[src/rtl/clk_div_pkg.sv]
// Shared types and default parameters for the programmable clock divider.
// Imported by the counter and the controller.
package clk_div_pkg;

    localparam int WIDTH_DEFAULT       = 4;
    localparam int BURST_W_DEFAULT     = 8;
    localparam int DEFAULT_MOD_DEFAULT = 6;

    typedef enum logic {
        IDLE = 1'b0,
        RUN  = 1'b1
    } state_e;

endpackage

[src/rtl/mod_counter.sv]
// Modulo-M up counter with loadable modulus and sync clear.
// tc is combinational and only asserted while counting is enabled.
module mod_counter
    import clk_div_pkg::*;
#(
    parameter int WIDTH       = WIDTH_DEFAULT,
    parameter int DEFAULT_MOD = DEFAULT_MOD_DEFAULT
) (
    input  logic             clk,
    input  logic             reset,
    input  logic             en,
    input  logic             clr,
    input  logic             load,
    input  logic [WIDTH-1:0] load_mod,
    output logic [WIDTH-1:0] q,
    output logic             tc
);

    logic [WIDTH-1:0] q_q, q_d;
    logic [WIDTH-1:0] mod_q, mod_d;

    assign q  = q_q;
    assign tc = en && (q_q == mod_q - WIDTH'(1));

    // Next count and modulus; a load lands together with the wrap.
    always_comb begin
        q_d   = q_q;
        mod_d = mod_q;
        if (clr) begin
            q_d = '0;
        end else if (en) begin
            q_d = tc ? '0 : q_q + WIDTH'(1);
        end
        if (load) begin
            mod_d = load_mod;
        end
    end

    // Count and modulus registers.
    always_ff @(posedge clk) begin
        if (!reset) begin
            q_q   <= '0;
            mod_q <= WIDTH'(DEFAULT_MOD);
        end else begin
            q_q   <= q_d;
            mod_q <= mod_d;
        end
    end

endmodule

[src/rtl/clk_div_controller.sv]
// Programmable clock divider: IDLE/RUN control, burst counting and
// a one-entry shadow for configuration changes made while running.
module clk_div_controller
    import clk_div_pkg::*;
#(
    parameter int WIDTH       = WIDTH_DEFAULT,
    parameter int DEFAULT_MOD = DEFAULT_MOD_DEFAULT,
    parameter int BURST_W     = BURST_W_DEFAULT
) (
    input  logic               clk,
    input  logic               reset,
    input  logic               cfg_valid,
    output logic               cfg_ready,
    input  logic [WIDTH-1:0]   cfg_mod,
    input  logic [BURST_W-1:0] cfg_bursts,
    input  logic               start,
    input  logic               stop,
    output logic               busy,
    output logic [WIDTH-1:0]   Q,
    output logic               tc,
    output logic               out,
    output logic               done,
    output logic               cfg_err
);

    state_e             state_q, state_d;
    logic               out_q, out_d;
    logic               done_q, done_d;
    logic               err_q, err_d;
    logic [BURST_W-1:0] bursts_q, bursts_d;
    logic [BURST_W-1:0] tcnt_q, tcnt_d;
    logic               shv_q, shv_d;
    logic [WIDTH-1:0]   shmod_q, shmod_d;
    logic [BURST_W-1:0] shbur_q, shbur_d;

    logic               cnt_en;
    logic               cnt_clr;
    logic               cnt_load;
    logic [WIDTH-1:0]   cnt_mod;
    logic               fire;
    logic               legal;
    logic [BURST_W-1:0] tcnt_inc;
    logic               burst_end;

    assign cfg_ready = (state_q == IDLE) || !shv_q;
    assign fire      = cfg_valid && cfg_ready;
    assign legal     = cfg_mod >= WIDTH'(2);
    assign tcnt_inc  = tcnt_q + BURST_W'(1);
    assign burst_end = tc && (bursts_q != '0) && (tcnt_inc == bursts_q);
    assign cnt_en    = (state_q == RUN);

    assign busy    = (state_q == RUN);
    assign out     = out_q;
    assign done    = done_q;
    assign cfg_err = err_q;

    mod_counter #(
        .WIDTH       (WIDTH),
        .DEFAULT_MOD (DEFAULT_MOD)
    ) u_cnt (
        .clk      (clk),
        .reset    (reset),
        .en       (cnt_en),
        .clr      (cnt_clr),
        .load     (cnt_load),
        .load_mod (cnt_mod),
        .q        (Q),
        .tc       (tc)
    );

    // Next state, configuration routing and output pulses.
    always_comb begin
        state_d  = state_q;
        out_d    = out_q;
        done_d   = 1'b0;
        err_d    = fire && !legal;
        bursts_d = bursts_q;
        tcnt_d   = tcnt_q;
        shv_d    = shv_q;
        shmod_d  = shmod_q;
        shbur_d  = shbur_q;
        cnt_clr  = 1'b0;
        cnt_load = 1'b0;
        cnt_mod  = shmod_q;
        unique case (state_q)
            IDLE: begin
                if (fire && legal) begin
                    cnt_load = 1'b1;
                    cnt_mod  = cfg_mod;
                    bursts_d = cfg_bursts;
                end
                if (start && !stop) begin
                    state_d = RUN;
                    tcnt_d  = '0;
                    cnt_clr = 1'b1;
                end
            end
            RUN: begin
                if (tc) begin
                    out_d = !out_q;
                end
                if (stop || burst_end) begin
                    state_d = IDLE;
                    cnt_clr = 1'b1;
                    done_d  = !stop;
                    if (fire && legal) begin
                        cnt_load = 1'b1;
                        cnt_mod  = cfg_mod;
                        bursts_d = cfg_bursts;
                    end else if (shv_q) begin
                        cnt_load = 1'b1;
                        bursts_d = shbur_q;
                        shv_d    = 1'b0;
                    end
                end else begin
                    if (tc) begin
                        if (shv_q) begin
                            cnt_load = 1'b1;
                            bursts_d = shbur_q;
                            shv_d    = 1'b0;
                            tcnt_d   = '0;
                        end else begin
                            tcnt_d = tcnt_inc;
                        end
                    end
                    if (fire && legal) begin
                        shv_d   = 1'b1;
                        shmod_d = cfg_mod;
                        shbur_d = cfg_bursts;
                    end
                end
            end
        endcase
    end

    // Control state registers.
    always_ff @(posedge clk) begin
        if (!reset) begin
            state_q  <= IDLE;
            out_q    <= 1'b0;
            done_q   <= 1'b0;
            err_q    <= 1'b0;
            bursts_q <= '0;
            tcnt_q   <= '0;
            shv_q    <= 1'b0;
            shmod_q  <= '0;
            shbur_q  <= '0;
        end else begin
            state_q  <= state_d;
            out_q    <= out_d;
            done_q   <= done_d;
            err_q    <= err_d;
            bursts_q <= bursts_d;
            tcnt_q   <= tcnt_d;
            shv_q    <= shv_d;
            shmod_q  <= shmod_d;
            shbur_q  <= shbur_d;
        end
    end

endmodule

[config.mk]
export PLATFORM = asap7
export DESIGN_NAME = clk_div_controller
export DESIGN_NICKNAME = d
export VERILOG_FILES = /design/src/rtl/clk_div_pkg.sv /design/src/rtl/mod_counter.sv /design/src/rtl/clk_div_controller.sv
export SDC_FILE = /design/constraint.sdc
export NUM_CORES = 1
export LEC_CHECK = 0
export ABC_CLOCK_PERIOD_IN_PS = 610
export BUFFER_PORTS_ARGS = -buffer_cell BUFx2_ASAP7_75t_R
export CAP_MARGIN = 10
export CORE_MARGIN = 2.5
export CORE_UTILIZATION = 50
export CORNER = WC
export DETAILED_ROUTE_END_ITERATION = 10
export HOLD_SLACK_MARGIN = 8.0
export MAX_ROUTING_LAYER = M5
export PLACE_DENSITY_LB_ADDON = 0.08
export REMOVE_ABC_BUFFERS = 1
export SLEW_MARGIN = 0
export SYNTH_ARGS = -nofsm -noshare
export SYNTH_HDL_FRONTEND = slang
export SYNTH_SLANG_ARGS = --single-unit
[constraint.sdc]
# times in ps, capacitances in fF
create_clock -name clk -period 610 [get_ports clk]
set_clock_uncertainty 5 [all_clocks]
set_input_delay 122 -clock clk [delete_from_list [all_inputs] [get_ports clk]]
set_output_delay 122 -clock clk [all_outputs]
set_load 5 [all_outputs]
==> results of run 1 <==
## flip-flops by register name (all words and copies together), names as in the netlist, 4 cells and up
signal and count:
shbur_q 8, u_cnt.mod_q 4, u_cnt.q 4, tcnt_q 8, bursts_q 8, shmod_q 4
## cells by family (layout without fill, tap and decap cells)
kind of cell              after synthesis  in the layout  synth area share
buffers and inverters                  66             84            0.1083
DFF                                    41             41            0.2724
xor gates and xnor gates               22             22           0.08073
AOI/OAI and AO/OA                     106            106            0.2857
and+or+nand+nor                       118            118            0.2528
## power by group through the flow
stage	Combinational, uW	Sequential (uW)	Clock [uW]
global route	37.7	68.7	46.9
finish	36.1	68.4	44.3
floorplan	27.1	71.6	0
global placement	35.8	71.0	0
detailed placement	35.9	71.0	0
CTS	36.0	68.4	44.9
## cell type report
cell class,count,area share
Clock buffer,6,0.01706
Timing Repair Buffer,51,0.08222
Clock inverter,2,0.003723
Sequential cell,41,0.2544
Tap cell,66,0.04096
Inverter,25,0.02327
Multi-Input combinational cell,246,0.5783
## placed cells by master (no fill, tap or decap), types with 4 or more instances in the layout
cell type,Yosys,routed
NOR2x1,12,12
AO32x1,7,7
AND2x2,22,22
XNOR2x2,12,12
AND4x1,6,6
AO21x1,26,26
NAND2x1,33,33
BUFx2,25,50
DFFHQNx1,41,41
INVx1,25,25
OAI21x1,4,4
BUFx3,8,5
XOR2x2,9,9
OA21x2,14,14
OR3x1,9,9
OA211x2,30,30
OR2x2,7,7
AND3x1,14,14
AOI211x1,13,13
## repair_timing
item	4_1_cts	5_1_grt
endpoints found under the setup margin	0	22
gates resized for setup	0	2
setup buffers	0	0
## routing by layer
layer / track usage / wire length [um] / up-vias
M3: 0.09051 / 392 / 136
M1: - / - / 1264
M6: - / 0 / 0
M2: 0.1164 / 378 / 1707
M5: 0.01056 / 18 / 0
M7: - / 0 / -
M4: 0.02057 / 74 / 19
## path summary, 6_finish.rpt
check	from	to	slack, ps	depth (start not counted)
worst max-delay path	tcnt_q[0]	u_cnt.mod_q[1]	1	8
worst min-delay path	cfg_bursts[3]	shbur_q[3]	69	2
worst max register to register	tcnt_q[0]	u_cnt.mod_q[1]	1	8
worst min register to register	shmod_q[2]	shmod_q[2]	85	1
## stage by stage
stage	setup TNS [ps]	worst slack (ps)	power (uW)	utilization
finish	0	1.246	148.8	0.5678
global route	-7.055	-4.344	153.3	0.5678
CTS	0	5.899	149.3	0.5675
detailed placement	0	14.00	107.0	0.5557
global placement	0	17.60	106.8	0.5557
floorplan	-896.9	-63.67	98.68	-
==> qor.yml, run 1 <==
hold_path:
  hold_class: "in2reg"
setup_path:
  cp_data_arrival_time_ps: 667
  start_kind: "flop"
  worstSetupPathType: "reg2reg"
  crit_required_ps: 669
  worst-path-buf-inv: 1
  critPathMaxStageDelay_ps: 108
  crit_chain: "BUFx3 -> XNOR2x2 -> XOR2x2 -> OR4x2 -> OR5x1 -> AO221x1 -> OR5x1 -> NAND2x1"
  cp_common_cell: "OR5x1"
  path_max_fanout: 8
  crit_family: "simple AND/OR/NAND/NOR gates"
  cp_slowest_cell: "OR5x1"
  endpoint_kind: "flop"
logic_synthesis:
  yosysMostFrequentCell: "DFFHQNx1"
  synth_top_area_cell: "DFFHQNx1"
  synth_area_um2: 43.89
  ys_types: 37
  synth.top_cell.area_share: 0.2724
  ys_ff_latch: 41
  ys_seq_area_frac: 0.2724
  syn_inst: 353
  yosys-top-cells-count: "DFFHQNx1, NAND2x1, OA211x2, AO21x1"
  async_flop_share: 0
  synthFlopType: "DFFHQNx1"
  syn_area_per_cell_um2: 0.1243
  yosysWarnings: 1
  synth_area_leaders: "DFFHQNx1, OA211x2, NAND2x1, AO21x1, AOI211x1"
route:
  firstDrtPassIters: 3
  vias: 3126
  wl_per_cell_um: 1.975
  wirelength_um: 863
  drtAntennaViolNets: 0
  viasPerCell: 7.153
  drtIter0Drc: 73
  drc: 0
sta:
  fmax_mhz: 1643
  rsz0062_at_grt: "true"
  worst_slew_pin_slew_ps: 130.4
  drv_slew: 0
  whs_ps: 69.13
  relSlewSlack: 0.5926
  hold_violations: 0
  fin_crit_ps: 608.8
  fin_crit_sh: 0.9980
  setup_violations: 0
cells_and_area:
  n_antenna_cell: 0
  syn_to_final_growth_pct: 7.076
  seqCellArea_um2: 11.96
  postLayoutCellArea_um2: 46.99
  final_cells: 437
  drive_gt1_frac: 0.4394
  multiInputGateArea_um2: 27.18
  nNetsFinal: 387
  fillers: 464
placed_design:
  place_area_um2: 45.99
  hpwl_um: 663.2
  dpl.cell_count: 429
  gp_congestion: 0.6267
  port_buffers: 26
power:
  pwr-share-seq: 0.460
  p_per_area_mw_per_mm2: 3166
  p_comb_frac: 0.243
  swShare: 0.2915
  clock_power_share: 0.298
  p_leak_uw: 0.5908
  switchingPower_uw: 43.37
  internal-power_uw: 104.8
  peakVddDrop_v: 0.001213
floorplan:
  die_x_um: 14.37
  io_pins: 27
  row_count: 33
  die_h_um: 14.37
  fp.dieArea_um2: 206.4
  initial_core_util: 0.5303
  core_um2: 82.76
clocking:
  cts_max_level: 2
  clkTransAtPathRegs_ps: 70
  cts_tree: "done"
  clock-sinks: 41
  cts-root-buf: "BUFx2"
  cts_inserted_buffers: 5
  clk_latency_ps: 86
  ctsHoldBuffers: 0
  cts_buffer_depth: 2
global_routing:
  grt_pass1_wl_um: 1366
  grt_max_degree: 26
  grt_overflow: 0
  track_usage: 0.06376
  grt_pass1_vias: 2819
job:
  maxCapViolCount: 0
outcome:
  status: "finished, final reports clean"
Note: power is estimated with default switching activity, not from simulation.
==> run 2, diff against run 1 <==
- SYNTH_HIERARCHICAL: default -> 1
- SYNTH_MINIMUM_KEEP_SIZE: default -> 0
==> run 2 against run 1 <==
Net effect: worst setup slack improved by 18 ps; die area decreased by 0.78%; register-to-register slack improved by 18 ps; routed wire length increased by 2.1%; core utilization is 0.15 points lower; clock power fell by 11%; final cell count is 2.5% higher; hold slack got worse by 1.8 ps; sequential power rose by 1%; critical endpoint is now tcnt_q[6]; power shrank 1.6%; highest routed layer unchanged; clock-buffer cell count grew 2.
==> qor.yml, run 2 <==
outcome:
  status: "finished, final reports clean"
sta:
  fmax_mhz: 1692  # +3.0%
  drv_slew: 0  # unchanged
  fin_crit_ps: 591.1  # -17.64 ps
  hold_violations: 0  # unchanged
  setup_violations: 0  # unchanged
  worst_slew_pin_slew_ps: 209.9  # +79.50 ps
  relSlewSlack: 0.3442  # -0.2484
  fin_crit_sh: 0.9690  # -0.02891
floorplan:
  fp.dieArea_um2: 204.8  # -0.78%
  row_count: 33  # unchanged
  die_x_um: 14.31  # -0.39%
  io_pins: 27  # unchanged
  die_h_um: 14.31  # -0.39%
  initial_core_util: 0.5270  # -0.003281
  core_um2: 82.27  # -0.58%
clocking:
  clock-sinks: 41  # unchanged
  cts-root-buf: "BUFx2"
  clkTransAtPathRegs_ps: 62  # -8 ps
  clk_latency_ps: 83  # -3 ps
  cts_inserted_buffers: 5  # unchanged
  cts_tree: "done"
  ctsHoldBuffers: 0  # unchanged
  cts_max_level: 2  # unchanged
  cts_buffer_depth: 2  # unchanged
power:
  p_per_area_mw_per_mm2: 3141  # -0.81%
  power_uw: 146.3  # -1.6%
  p_leak_uw: 0.5647  # -4.4%
  peakVddDrop_v: 0.001019  # -16%
setup_path:
  crit_cells: 11  # +3
  r2r_cells: 11  # +3
  worstSetupPathType: "reg2reg"
  endpoint_kind: "flop"
  crit_family: "simple AND/OR/NAND/NOR gates"
  cp_common_cell: "AO32x1"
  cp_slowest_cell: "DFFHQNx1"
  start_kind: "flop"
  worst-path-buf-inv: 2  # +1
  cp_data_arrival_time_ps: 646  # -21 ps
  crit_chain: "XOR2x2 -> AND3x1 -> OAI21x1 -> NOR2x1 -> AND5x1 -> AND5x2 -> BUFx3 -> AO21x1 -> BUFx6f -> AO32x1 -> AO32x1"
  critPathMaxStageDelay_ps: 102  # -6 ps
  path_max_fanout: 13  # +5
  crit_required_ps: 665  # -3 ps
cells_and_area:
  postLayoutCellArea_um2: 46.60  # -0.84%
  layout_commonest_cell: "BUFx2"
  drive_gt1_frac: 0.3665  # -0.07286
  n_antenna_cell: 0  # unchanged
  final_cell_mix: "BUFx2, DFFHQNx1, INVx1"
  nNetsFinal: 398  # +2.8%
  reg.largest.list: "bursts_q: 8 flops, shbur_q: 8 flops, tcnt_q: 8 flops"
  syn_to_final_growth_pct: 7.465
route:
  drtIter0Drc: 111  # +52%
  vias: 3193  # +2.1%
  wirelength_um: 881  # +2.1%
  viasPerCell: 7.127  # -0.36%
  drtAntennaViolNets: 0  # unchanged
  firstDrtPassIters: 4  # +1
  wl_per_cell_um: 1.967  # -0.42%
  drc: 0  # unchanged
hold_path:
  hold_class: "in2reg"
  hold_depth: 3  # +1
global_routing:
  track_usage: 0.06590  # +0.002142
  grt_pass1_wl_um: 1401  # +2.6%
  grt_overflow: 0  # unchanged
  grt_max_degree: 32  # +23%
  grt_pass1_vias: 2900  # +2.9%
logic_synthesis:
  synth_area_leaders: "DFFHQNx1, AO21x1, OA211x2, BUFx2, AND2x2"
  yosysMostFrequentCell: "DFFHQNx1"
  ys_ff_latch: 41  # unchanged
  synth.top_cell.area_share: 0.2757  # +0.003298
  yosysWarnings: 33  # +32
  syn_inst: 363  # +2.8%
  ys_types: 37  # unchanged
  synth_area_um2: 43.36  # -1.2%
  async_flop_share: 0  # unchanged
  syn_area_per_cell_um2: 0.1195  # -3.9%
  ys_seq_area_frac: 0.2757  # +0.003298
  synth_top_area_cell: "DFFHQNx1"
  yosys-top-cells-count: "DFFHQNx1, INVx1, BUFx2, AO21x1"
  synthFlopType: "DFFHQNx1"
placed_design:
  port_buffers: 26  # unchanged
  gp_congestion: 0.6319  # +0.83%
  place_area_um2: 45.30  # -1.5%
  hpwl_um: 642.6  # -3.1%
job:
  maxCapViolCount: 0  # unchanged
==> run 2: power breakdown <==
part / leakage (uW) / internal (uW) / total [uW] / switching (uW)
Combinational: 0.442 / 17.4 / 37.6 / 19.7
Clock: 0.0141 / 18.6 / 39.6 / 21.0
Sequential: 0.109 / 66.1 / 69.1 / 2.89
Total: 0.565 / 102 / 146 / 43.7
==> run 2: what timing repair did <==
action,in CTS,in global routing
resized for setup,1,2
setup buffers,0,4
endpoints found under the setup margin,6,11
cloned,0,0
==> run 2: cells by family (layout without fill, tap and decap cells) <==
family,after synthesis,count (layout),share of synthesized area
compound gates,103,103,0.2774
xor+xnor,16,16,0.06052
simple gates,121,121,0.2576
flops,41,41,0.2757
fa+ha+maj,1,1,0.003026
buf+inv,81,100,0.1258
==> run 2: area by class of cell <==
| class | instances | area, um2 |
|---|---|---|
| fillers | 458 | 35.68 |
| multi-input cells | 241 | 26.01 |
| flip-flops and latches | 41 | 11.96 |
| repair buffers | 53 | 4.097 |
| well taps | 66 | 1.925 |
| inverters | 39 | 1.764 |
| clock buffers | 8 | 0.8456 |
==> run 2: worst paths after layout <==
path             startpoint          end  slack (ps)
max          u_cnt/mod_q[2]    tcnt_q[6]          19
min           cfg_bursts[1]  bursts_q[1]          67
max reg2reg  u_cnt/mod_q[2]    tcnt_q[6]          19
min reg2reg      shmod_q[3]   shmod_q[3]          87
==> run 2: per-layer routing <==
| metal | wire (um) | GRT usage |
|---|---|---|
| M7 | 0 | - |
| M4 | 80 | 0.01953 |
| M6 | 0 | - |
| M3 | 409 | 0.09870 |
| M5 | 16 | 0.009842 |
| M2 | 375 | 0.1167 |
==> run 2: per-stage QoR <==
stage,utilization,setup TNS (ps),setup slack [ps],hold slack [ps],cells
finish,0.5664,0,18.88,67.31,448
global route,0.5664,-0.7800,-0.5706,64.36,448
CTS,0.5616,0,7.386,67.49,444
detailed placement,0.5506,0,6.450,88.68,436
global placement,0.5506,0,13.08,87.24,436
floorplan,-,-9103,-328.3,84.57,321
==> run 2: worst reg2reg max path, stage delays in order, from the launching register on <==
cell and delay (ps):
DFFHQNx1 102, XOR2x2 63, AND3x1 41, OAI21x1 20, NOR2x1 25, AND5x1 59, AND5x2 66, BUFx3 39
AO21x1 36, BUFx6f 36, AO32x1 39, AO32x1 38
==> run 3, diff against run 2 <==
- CORE_MARGIN: 2.5 -> default
==> run 3 against run 2 <==
Net effect: final cell count up 1.6%; clock-buffer cell count shrank 2; flip-flop and latch count unchanged; highest routed layer unchanged; critical path depth stayed put; sequential share of layout area is 0.096 points lower; maximum frequency decreased by 1.1%; non-clock buffer count increased by 5; register-to-register slack worse by 6 ps; core utilization decreased by 1.5 points; critical endpoint is now u_cnt/mod_q[0]; routed wire length unchanged.
==> qor.yml, run 3 (synthesis gave the netlist of run 2 again) <==
cells_and_area:
  layout_commonest_cell: "BUFx2"
  final_util: 0.5518  # -0.01459
  reg.largest.list: "bursts_q: 8 flops, shbur_q: 8 flops, tcnt_q: 8 flops"
  n_antenna_cell: 0  # unchanged
  nNetsFinal: 403  # +1.3%
  final_cell_mix: "BUFx2, DFFHQNx1, INVx1"
  final_cells: 455  # +1.6%
  syn_to_final_growth_pct: 7.868
  drive_gt1_frac: 0.3773  # +0.01077
floorplan:
  io_pins: 27  # unchanged
  die_x_um: 11.31  # -21%
  fp.dieArea_um2: 128.0  # -38%
  initial_core_util: 0.5115  # -0.01550
  die_h_um: 11.31  # -21%
  row_count: 34  # +3.0%
  core_um2: 84.77  # +3.0%
route:
  wl_per_cell_um: 1.936  # -1.5%
  vias: 3196  # +0.094%
  drtIter0Drc: 95  # -14%
  drtAntennaViolNets: 0  # unchanged
  drc: 0  # unchanged
  firstDrtPassIters: 4  # unchanged
  wirelength_um: 881  # unchanged
  viasPerCell: 7.024  # -1.4%
clocking:
  clk_latency_ps: 85  # +2 ps
  cts-root-buf: "BUFx2"
  ctsHoldBuffers: 0  # unchanged
  clock-sinks: 41  # unchanged
  cts_tree: "done"
  cts_max_level: 2  # unchanged
  cts_inserted_buffers: 5  # unchanged
  clkTransAtPathRegs_ps: 67  # +5 ps
  cts_buffer_depth: 2  # unchanged
power:
  pwr-share-seq: 0.498  # +0.026
  clock_power_share: 0.228  # -0.043
  p_leak_uw: 0.5644  # about the same
  swShare: 0.3251  # +0.02684
  p_per_area_mw_per_mm2: 2962  # -5.7%
  internal-power_uw: 92.93  # -9.0%
  peakVddDrop_v: 0.0008771  # -14%
  switchingPower_uw: 45.04  # +3.2%
  p_comb_frac: 0.274  # +0.017
  power_uw: 138.5  # -5.3%
placed_design:
  hpwl_um: 630.3  # -1.9%
  port_buffers: 26  # unchanged
  gp_congestion: 0.6070  # -3.9%
  dpl.cell_count: 444  # +1.8%
global_routing:
  track_usage: 0.1158  # +0.04988
  grt_pass1_wl_um: 1431  # +2.1%
  grt_max_degree: 21  # -34%
  grt_pass1_vias: 3052  # +5.2%
  grt_overflow: 0  # unchanged
sta:
  setup-tns-final_ps: 0  # unchanged
  drv_slew: 0  # unchanged
  fin_crit_sh: 0.9793  # +0.01029
  worst_slew_pin_slew_ps: 210.2  # +0.3350 ps
  rsz0062_at_grt: "true"
  whs_ps: 63.28  # -4.027 ps
  fin_crit_ps: 597.4  # +6.276 ps
  setup_violations: 0  # unchanged
  relSlewSlack: 0.3431  # -0.001047
  fmax_mhz: 1674  # -1.1%
  hold_violations: 0  # unchanged
setup_path:
  timing.rr.start: "u_cnt/mod_q[1]"
  r2r_cells: 11  # unchanged
  endpoint_kind: "flop"
  worstReg2RegEnd: "u_cnt/mod_q[0]"
  reg2reg_slack_ps: 13  # -6 ps
  path_max_fanout: 6  # -7
  cp_data_arrival_time_ps: 654  # +7 ps
  start_kind: "flop"
  worstSetupPathType: "reg2reg"
  crit_required_ps: 666  # about the same
hold_path:
  hold_depth: 3  # unchanged
  worstHoldStart: "cfg_bursts[1]"
  hold-path-endpoint: "bursts_q[1]"
  hold_class: "in2reg"
outcome:
  status: "finished, final reports clean"
job:
  maxCapViolCount: 0  # unchanged
## run 3: timing repair
action,CTS,global route
setup buffers,1,1
setup endpoints to repair,12,14
pin swaps,0,7
endpoints found under the hold margin,0,0
gates resized for setup,2,1
cloned,1,0
## run 3: how the worst max path moves through the flow
stage / from / endpoint / depth (start not counted)
after floorplan: busy / u_cnt/mod_q[1] / 12
after global placement: u_cnt/mod_q[2] / shbur_q[0] / 10
after detailed placement: u_cnt/mod_q[1] / shbur_q[1] / 10
after CTS: u_cnt/mod_q[2] / u_cnt/mod_q[0] / 12
after global routing: u_cnt/mod_q[1] / u_cnt/mod_q[0] / 11
final: u_cnt/mod_q[1] / u_cnt/mod_q[0] / 11
## run 3: routing by layer
layer	wire, um	share of wire	global-route usage
M4	40	0.045	0.01927
M6	0	0	-
M5	18	0.020	0.01632
M3	435	0.49	0.1826
M2	387	0.44	0.2126
M7	0	0	-
## run 3: power by group through the flow
stage               clock (uW)  combinational, uW  sequential [uW]
finish                    31.6               37.9             69.0
global route              33.6               39.9             69.3
CTS                       32.0               37.5             69.1
detailed placement           0               37.1             71.7
global placement             0               37.0             71.6
floorplan                    0               28.1             72.0
## run 3: area by class of cell
type / count / area, um2
sequential: 41 / 11.96
fill: 505 / 38.00
clock inverter: 2 / 0.1750
tap: 68 / 1.983
timing repair buffer: 58 / 4.389
clock buffer: 6 / 0.4374
multi-input combinational: 241 / 26.07
inverter: 39 / 1.764
## run 3: metrics by stage
step	setup slack (ps)	area, um2
final	12.61	46.77
after CTS	0.3899	46.64
after global placement	-2.590	45.80
after global routing	-7.282	46.77
after detailed placement	-6.525	45.80
after floorplan	-328.3	39.66
## run 3: worst max-delay path: stages, from the launching register on
cell      delay (ps)
DFFHQNx1         111
XOR2x1            48
AND3x1            43
OAI21x1           26
NOR2x1            29
AND5x1            62
AND5x2            59
AO21x2            54
BUFx6f            37
AND3x1            36
AO21x1            25
OA211x2           37
